==> config.mk <==
export PLATFORM = ihp-sg13g2
export DESIGN_NAME = fp_add4_arb
export DESIGN_NICKNAME = d
export VERILOG_FILES = /design/src/rtl/fp_add4_pkg.sv /design/src/rtl/rr_arbiter.sv /design/src/rtl/fp_add4_arb.sv
export SDC_FILE = /design/constraint.sdc
export NUM_CORES = 1
export LEC_CHECK = 0
export BUFFER_PORTS_ARGS = -buffer_cell sg13g2_buf_2
export CORE_AREA = 18 18 225 228
export CTS_CLUSTER_SIZE = 6
export DETAILED_ROUTE_END_ITERATION = 8
export DIE_AREA = 0 0 243 246
export GPL_TIMING_DRIVEN = 0
export MAX_ROUTING_LAYER = Metal4
export PLACE_DENSITY = 0.78
export SKIP_LAST_GASP = 1
export SLEW_MARGIN = 40
export SYNTH_ARGS = -nofsm -noshare
export SYNTH_HDL_FRONTEND = slang
export SYNTH_SLANG_ARGS = --single-unit
export TNS_END_PERCENT = 50
==> constraint.sdc <==
create_clock -name clk -period 1.1 [get_ports clk]
set_input_delay 0 -clock clk [delete_from_list [all_inputs] [get_ports clk]]
set_output_delay 0 -clock clk [all_outputs]
set_load 0.1 [all_outputs]
==> src/rtl/fp_add4_pkg.sv <==
// Shared types for the FP_ADD4 arbiter: operand bundles, pipeline tags and
// the outstanding-operation counter width.
package fp_add4_pkg;

  typedef logic [31:0] fp32_t;

  // a sits in the low word so the packed layout matches {d,c,b,a}
  typedef struct packed {
    fp32_t d;
    fp32_t c;
    fp32_t b;
    fp32_t a;
  } add4_req_t;

  localparam int CNT_W    = 4;
  localparam int TAG_ID_W = 3;

  typedef logic [CNT_W-1:0] cnt_t;

  // Tag id is sized for the largest supported requester count (8)
  typedef struct packed {
    logic                valid;
    logic [TAG_ID_W-1:0] id;
  } tag_t;

  function automatic int id_width(input int n);
    return (n > 1) ? $clog2(n) : 1;
  endfunction

endpackage

==> src/rtl/rr_arbiter.sv <==
// Combinational round-robin picker: first eligible requester strictly after
// last_grant, wrapping around to last_grant itself.
module rr_arbiter
  import fp_add4_pkg::*;
#(
  parameter int N  = 4,
  parameter int IW = id_width(N)
) (
  input  logic [N-1:0]  eligible,
  input  logic [IW-1:0] last_grant,
  output logic [N-1:0]  grant,
  output logic [IW-1:0] grant_idx,
  output logic          any_grant
);

  // Two passes keep every vector index a loop constant
  always_comb begin
    grant     = '0;
    grant_idx = '0;
    any_grant = 1'b0;
    for (int i = 0; i < N; i++) begin
      if (!any_grant && eligible[i] && (i > int'(last_grant))) begin
        grant[i]  = 1'b1;
        grant_idx = IW'(i);
        any_grant = 1'b1;
      end
    end
    for (int i = 0; i < N; i++) begin
      if (!any_grant && eligible[i] && (i <= int'(last_grant))) begin
        grant[i]  = 1'b1;
        grant_idx = IW'(i);
        any_grant = 1'b1;
      end
    end
  end

endmodule

==> src/rtl/fp_add4_arb.sv <==
// Round-robin front end for a shared four-operand FP adder: grants one request
// per cycle, tags it through the adder latency and returns the sum to its owner.
module fp_add4_arb
  import fp_add4_pkg::*;
#(
  parameter int NREQ    = 4,
  parameter int ADD_LAT = 6,
  parameter int MAX_OUT = 4
) (
  input  logic                clk,
  input  logic                reset,
  input  logic [NREQ-1:0]     req_valid,
  input  logic [NREQ*128-1:0] req_data,
  output logic [NREQ-1:0]     req_ready,
  output fp32_t               add_a,
  output fp32_t               add_b,
  output fp32_t               add_c,
  output fp32_t               add_d,
  input  fp32_t               add_result,
  output logic [NREQ-1:0]     resp_valid,
  output fp32_t               resp_data
);

  localparam int ID_W = id_width(NREQ);

  logic [ID_W-1:0] last_grant_reg;
  cnt_t            out_cnt_reg [NREQ];
  tag_t            tag_reg [ADD_LAT];

  logic [NREQ-1:0] eligible;
  logic [NREQ-1:0] grant;
  logic [NREQ-1:0] resp_onehot;
  logic [ID_W-1:0] grant_idx;
  logic            any_grant;
  logic            transfer;
  add4_req_t       req_arr [NREQ];
  add4_req_t       operands;
  tag_t            last_tag;

  for (genvar gi = 0; gi < NREQ; gi++) begin : g_req
    assign req_arr[gi]     = req_data[gi*128 +: 128];
    assign eligible[gi]    = req_valid[gi] && (out_cnt_reg[gi] < cnt_t'(MAX_OUT));
    assign resp_onehot[gi] = (last_tag.id == TAG_ID_W'(gi));
  end

  rr_arbiter #(.N(NREQ), .IW(ID_W)) u_arb (
    .eligible   (eligible),
    .last_grant (last_grant_reg),
    .grant      (grant),
    .grant_idx  (grant_idx),
    .any_grant  (any_grant)
  );

  // Nothing is accepted while reset is high, so operands stay zero then too
  assign transfer  = any_grant && !reset;
  assign req_ready = transfer ? grant : '0;
  assign operands  = transfer ? req_arr[grant_idx] : '0;
  assign add_a     = operands.a;
  assign add_b     = operands.b;
  assign add_c     = operands.c;
  assign add_d     = operands.d;
  assign last_tag  = tag_reg[ADD_LAT-1];

  always_ff @(posedge clk) begin
    if (reset) begin
      last_grant_reg <= ID_W'(NREQ - 1);
    end else if (transfer) begin
      last_grant_reg <= grant_idx;
    end
  end

  always_ff @(posedge clk) begin
    if (reset) begin
      for (int s = 0; s < ADD_LAT; s++) tag_reg[s] <= '0;
    end else begin
      tag_reg[0] <= '{valid: transfer, id: TAG_ID_W'(grant_idx)};
      for (int s = 1; s < ADD_LAT; s++) tag_reg[s] <= tag_reg[s-1];
    end
  end

  // A grant and a response in the same cycle cancel out
  always_ff @(posedge clk) begin
    for (int i = 0; i < NREQ; i++) begin
      if (reset) begin
        out_cnt_reg[i] <= '0;
      end else if (req_ready[i] && !resp_valid[i]) begin
        out_cnt_reg[i] <= out_cnt_reg[i] + 4'd1;
      end else if (!req_ready[i] && resp_valid[i]) begin
        out_cnt_reg[i] <= out_cnt_reg[i] - 4'd1;
      end
    end
  end

  always_ff @(posedge clk) begin
    if (reset) begin
      resp_valid <= '0;
      resp_data  <= '0;
    end else begin
      resp_valid <= last_tag.valid ? resp_onehot : '0;
      if (last_tag.valid) resp_data <= add_result;
    end
  end

endmodule

==> results of run 1 <==
==> metrics by stage <==
step                        util  setup TNS (ns)  hold slack (ns)
after global placement    0.4864          -64.79           0.1793
after CTS                 0.5891         -117.52          0.08702
after floorplan                -          -85.64           0.1058
after global routing      0.6286         -136.31           0.1093
final                     0.6286         -119.80           0.1122
after detailed placement  0.5010         -185.33           0.1825
==> worst paths after layout <==
check                                  startpoint           endpoint  cells after the start  slack [ns]
worst min register to register      tag_reg[0][8]     tag_reg[0][12]                      1        0.26
worst min-delay path                 req_valid[3]  last_grant_reg[1]                      5        0.11
worst max register to register  out_cnt_reg[1][3]  out_cnt_reg[2][2]                     13       -0.48
worst max-delay path            out_cnt_reg[3][2]          add_b[30]                     15       -0.99
==> synth_stat cells, types with 2 or more instances <==
| cell | number | area [sq um] |
|---|---|---|
| a21oi_1 | 44 | 399.2 |
| a221oi_1 | 6 | 87.09 |
| a22oi_1 | 4 | 43.39 |
| and2_1 | 5 | 45.36 |
| buf_1 | 31 | 225.0 |
| buf_16 | 5 | 226.8 |
| buf_2 | 11 | 99.79 |
| buf_4 | 21 | 304.8 |
| buf_8 | 25 | 589.7 |
| dfrbpq_1 | 72 | 3527 |
| inv_1 | 10 | 54.43 |
| mux2_1 | 134 | 2431 |
| nand2_1 | 170 | 1234 |
| nand2_2 | 3 | 32.66 |
| nand2b_1 | 39 | 353.8 |
| nand3_1 | 3 | 27.22 |
| nand3b_1 | 2 | 25.40 |
| nor2_1 | 148 | 1074 |
| nor2_2 | 5 | 54.43 |
| nor2b_1 | 25 | 226.8 |
| nor3_1 | 12 | 108.9 |
| o21ai_1 | 262 | 2377 |
| or2_1 | 4 | 36.29 |
| xnor2_1 | 9 | 130.6 |
==> cell families after synthesis <==
kind of cell	Yosys count	synth area share
other	1	0.0005249
buffers and inverters	103	0.1085
xor gates and xnor gates	10	0.01050
AOI/OAI and AO/OA	316	0.2102
muxes	134	0.1758
DFF	72	0.2551
and+or+nand+nor	422	0.2393
==> worst min-delay path, stage by stage <==
cell      delay [ns]
buf_2           0.08
nand2_2         0.05
a221oi_1        0.07
buf_4           0.09
nand2b_1        0.08
==> power groups by stage <==
stage               Sequential (W)  Combinational, W  Clock, W
global placement           0.00367           0.00653         0
finish                     0.00365           0.00922   0.00322
CTS                        0.00365           0.00815   0.00326
floorplan                  0.00370           0.00470         0
global route               0.00365           0.00946   0.00338
detailed placement         0.00368           0.00679         0
==> cell usage in the layout (no fill, tap or decap), types with 3 or more instances in the layout <==
cell / instances
a21oi_1: 43
a221oi_1: 6
a22oi_1: 4
and2_1: 3
buf_1: 97
buf_16: 52
buf_2: 619
buf_4: 33
buf_8: 181
dfrbpq_1: 65
dfrbpq_2: 7
dlygate4sd3_1: 33
inv_1: 17
mux2_1: 134
nand2_1: 161
nand2_2: 12
nand2b_1: 39
nand3_1: 3
nor2_1: 148
nor2_2: 5
nor2b_1: 25
nor3_1: 12
o21ai_1: 262
or2_1: 4
tiehi: 72
xnor2_1: 9
==> final cells by class <==
class / instances / area [sq um]
Buffer: 91 / 1809
Clock buffer: 24 / 800.2
Timing Repair Buffer: 900 / 11360
Clock inverter: 8 / 43.55
Inverter: 10 / 56.25
Sequential cell: 72 / 3540
Tie cell: 72 / 522.5
Multi-Input combinational cell: 882 / 8845
Fill cell: 2093 / 15940
==> timing repair <==
action / CTS / global route
pin swaps: 43 / 62
resized for setup: 330 / 177
hold endpoints to repair: 34 / 0
endpoints found under the setup margin: 152 / 178
setup buffers: 31 / 34
hold buffers: 33 / 0
==> per-layer routing <==
layer,global-route usage,share of wire
Metal2,0.4100,0.46
Metal3,0.2726,0.43
Metal4,0.02014,0.11
Metal5,-,0
==> results.tsv, run 1 <==
metric	value	unit
ys.warnings.count	2	
path_clk_slew	0.03	ns
ys.flop_type	dfrbpq_1	
htree_levels	4	
antenna_cells	0	
postRouteAntennaNets	0	
fmax	479.2	MHz
largest_reg_flops	32	
critPathKind	register to output port	
cap_viol_max_count	0	
cts.sinks	72	
clock_skew	0.005913	ns
drv_fanout	1	
violations	max-fanout violations, negative setup slack	
hp-class	input port to register	
dieArea	59780	sq um
synth-seq-area-share	0.2551	
relSlewSlack	0.8759	
startpoint_type	register	
power	0.01609	W
syn_to_final_growth	95.07	%
grt_pass1_wl	109200	um
fp.dieW	243	um
crit_required	1.10	ns
drive_gt1_frac	0.4458	
cp_common_cell	buf_16	
postPlaceCellArea	21500	sq um
cts_tree	done	
rows	55	
ys_types	32	
ctsRootBufferMaster	buf_8	
die_height	246	um
drc_errors	0	
synth_area_per_cell	13.07	sq um
vias	12920	
p_leak	1329	nW
fin_crit_sh	1.897	
numCtsBuffers	17	
switching_share	0.3782	
cp_cell_sequence	nor2_2 > and2_2 > a221oi_1 > o21ai_1 > buf_8 > buf_16 > buf_16 > buf_16 > buf_1 > buf_8 > buf_16 > buf_16 > o21ai_1 > o21ai_1 > buf_8	
core	42910	sq um
worst_slew_pin_slew	0.3112	ns
wl_metal2	39010	um
antenna_found_initial	0	
overflow	0	
nNetsFinal	2596	
cts_buffer_depth	2	
p_switching	0.006085	W
syn_area	13830	sq um
power_density	596.5	nW/um^2
path_buf_inv	9	
cp.arrival	2.09	ns
wire_per_inst	41.36	um
taps	0	
outcome	finished, violations left	
setup_slack	-0.9869	ns
clk_latency	0.30	ns
critical_path.slowest_cell	o21ai_1	
cp_max_fo	8	
synth-seq-cells	72	
io_pins	718	
start_util	0.3222	
vias_per_cell	6.273	
p_comb_frac	0.573	
syn_inst	1058	
drt_iter0_drc	1320	
dp_slack	-1.791	ns
finish.instance_area	26970	sq um
dpl.cell_count	1931	
grt_pass1_vias	11890	
critPathCaptureType	output port	
cpLargestDelayFamily	buffers and inverters	
routed_wl	85160	um
setup_viol	169	
gp_routability_congestion	0.9549	
metal4WireLength	9247	um
vdd_drop_max	19160	uV
internal_power	0.01000	W
rsz0062_at_grt	yes	
post-route-min-period	2.087	ns
grt_max_degree	17	
wl_metal3	36900	um
p_seq_frac	0.227	
fin_cells	2059	
clock_power_share	0.200	
port_buffers	716	
place.detailed.hpwl	68110	um
slowest_delay	0.20	ns
drv_slew	0	
report.final.hold_viol_count	0	
grtUsageTotal	0.2371	
drtPass1Iterations	5	
(Power assumes the default switching activity.)
==> run 2: changes to the inputs <==
- CORE_AREA: 18 18 225 228 -> unset
- CORE_MARGIN: unset -> 35
- CORE_UTILIZATION: unset -> 39
- DIE_AREA: 0 0 243 246 -> unset
- GPL_TIMING_DRIVEN: 0 -> 1
- PLACE_DENSITY: 0.78 -> 0.9
==> run 2 against run 1 <==
Against the previous run: the flow still finishes with violations (max-fanout violations, negative setup slack); combinational power up 28%; die area increased by 12%; global-route usage is 5.7 points higher; critical endpoint is now add_c[5].
==> results.tsv, run 2 (same netlist as run 1, synthesis figures left out) <==
metric	value	unit	change
fmax	434.2	MHz	was 479.2 MHz
r2r-start	out_cnt_reg[2][2]		was out_cnt_reg[1][3]
htree_levels	4		unchanged
slowest_delay	0.35	ns	was 0.20 ns
power_density	598.9	nW/um^2	was 596.5 nW/um^2
setup_viol	154		was 169
path_buf_inv	8		was 9
report.final.hold_viol_count	0		unchanged
drc_errors	0		unchanged
cts_buffer_depth	2		unchanged
timing.hold.ws	0.1180	ns	was 0.1122 ns
routed_wl	128900	um	was 85160 um
grt_max_degree	17		unchanged
start_util	0.3968		was 0.3222
postRouteAntennaNets	0		unchanged
path_clk_slew	0.03	ns	about the same
critical_path.slowest_cell	o21ai_1		unchanged
fp.dieW	258.3	um	was 243 um
rows	49		was 55
critPathCaptureType	output port		unchanged
cpLargestDelayFamily	buffers and inverters		unchanged
drive_gt1_frac	0.4907		was 0.4458
clock_skew	0.01311	ns	was 0.005913 ns
relSlewSlack	0.8307		was 0.8759
top_usage_layer	Metal2		unchanged
clk_latency	0.30	ns	about the same
drt_iter0_drc	3134		was 1320
port_buffers	717		was 716
vias	16400		was 12920
numCtsBuffers	17		unchanged
p_leak	762.5	nW	was 1329 nW
gp_routability_congestion	1.035		was 0.9549
cap_viol_max_count	0		unchanged
worst_slew_pin_slew	0.4245	ns	was 0.3112 ns
taps	0		unchanged
dp_slack	-0.6381	ns	was -1.791 ns
io_pins	718		unchanged
grt_pass1_wl	145900	um	was 109200 um
critPathKind	register to output port		unchanged
drv_fanout	1		unchanged
grtUsageTotal	0.2942		was 0.2371
largest_reg_flops	32		unchanged
overflow	0		unchanged
post-route-min-period	2.303	ns	was 2.087 ns
cp_max_fo	8		unchanged
syn_to_final_growth	127.2	%	was 95.07%
final_common_cell	buf_2		unchanged
metal3_usage	0.3029		was 0.2726
antenna_found_initial	1		was 0
ctsRootBufferMaster	buf_8		unchanged
min_from	reset		was req_valid[3]
rsz0062_at_grt	yes		unchanged
drtPass1Iterations	9		was 5
core	34850	sq um	was 42910 sq um
grtUsagemetal2	0.5011		was 0.4100
setup.worst_path.start	out_cnt_reg[2][2]		was out_cnt_reg[3][2]
cts_tree	done		unchanged
cp_cell_sequence	nor2_2 > buf_1 > buf_2 > a22oi_1 > buf_1 > buf_1 > or2_1 > a21oi_2 > buf_8 > buf_8 > buf_8 > nor2_1 > o21ai_1 > buf_16		was nor2_2 > and2_2 > a221oi_1 > o21ai_1 > buf_8 > buf_16 > buf_16 > buf_16 > buf_1 > buf_8 > buf_16 > buf_16 > o21ai_1 > o21ai_1 > buf_8
vias_per_cell	7.604		was 6.273
die_height	258.3	um	was 246 um
grt_pass1_vias	13610		was 11890
setup_slack	-1.203	ns	was -0.9869 ns
place.detailed.hpwl	90300	um	was 68110 um
fin_crit_sh	2.094		was 1.897
crit_required	1.10	ns	about the same
cp.arrival	2.30	ns	was 2.09 ns
nNetsFinal	2693		was 2596
tns	-140.68	ns	was -119.80 ns
layout_common_cells	buf_2 (678), o21ai_1 (262), buf_16 (191)		was buf_2 (619), o21ai_1 (262), buf_8 (181)
hp-class	input port to register		unchanged
violations	max-fanout violations, negative setup slack		unchanged
vdd_drop_max	12450	uV	was 19160 uV
wire_per_inst	59.76	um	was 41.36 um
use_metal4	0.07645		was 0.02014
cts.sinks	72		unchanged
drv_slew	0		unchanged
outcome	finished, violations left		unchanged
dieArea	66720	sq um	was 59780 sq um
startpoint_type	register		unchanged
run 2: path summary, 6_finish.rpt:
check / endpoint / slack, ns / cells after the start
worst max register to register: out_cnt_reg[1][0] / -0.75 / 13
worst min-delay path: tag_reg[0][3] / 0.12 / 4
worst min register to register: tag_reg[0][7] / 0.26 / 1
worst max-delay path: add_c[5] / -1.20 / 14
run 2: what timing repair did:
item                                    in CTS  in global routing
endpoints found under the setup margin     149                153
hold endpoints to repair                    32                  0
gates resized for setup                    139                164
hold buffers                                32                  0
pin swaps                                   46                 59
setup buffers                               36                 48
run 2: report_power, final:
part / internal, W / switching [W]
sequential: 0.00362 / 0.0000329
combinational: 0.00569 / 0.00611
clock: 0.00227 / 0.00108
run 2: per-layer routing:
layer	wire [um]	share of wire
Metal3	49930	0.39
Metal5	0	0
Metal2	51810	0.40
Metal4	27170	0.21
run 2: area by class of cell:
type	count	area, sq um
Clock buffer	24	800.2
Fill cell	734	3431
Sequential cell	72	3540
Antenna cell	1	5.443
Multi-Input combinational cell	882	9096
Timing Repair Buffer	1088	17360
Tie cell	72	522.5
Clock inverter	8	43.55
Inverter	10	54.43
run 2: worst register-to-register path, delay by kind of cell, from the launching register on:
family | cells | stage delay, ns
compound gates | 3 | 0.37
flops | 1 | 0.19
mux | 1 | 0.13
buf+inv | 6 | 0.70
simple gates | 2 | 0.21
xor+xnor | 1 | 0.11
run 2: stage by stage:
stage          area [sq um]  power [W]  utilization  std cells
4_1_cts               29750    0.01739       0.8536       2121
6_report              31420    0.01882       0.9016       2157
3_5_place_dp          27110    0.01362       0.7779       2022
3_3_place_gp          27110    0.01332       0.7779       2022
2_1_floorplan         14380   0.008397            -       1129
5_1_grt               31420    0.01902       0.9016       2157
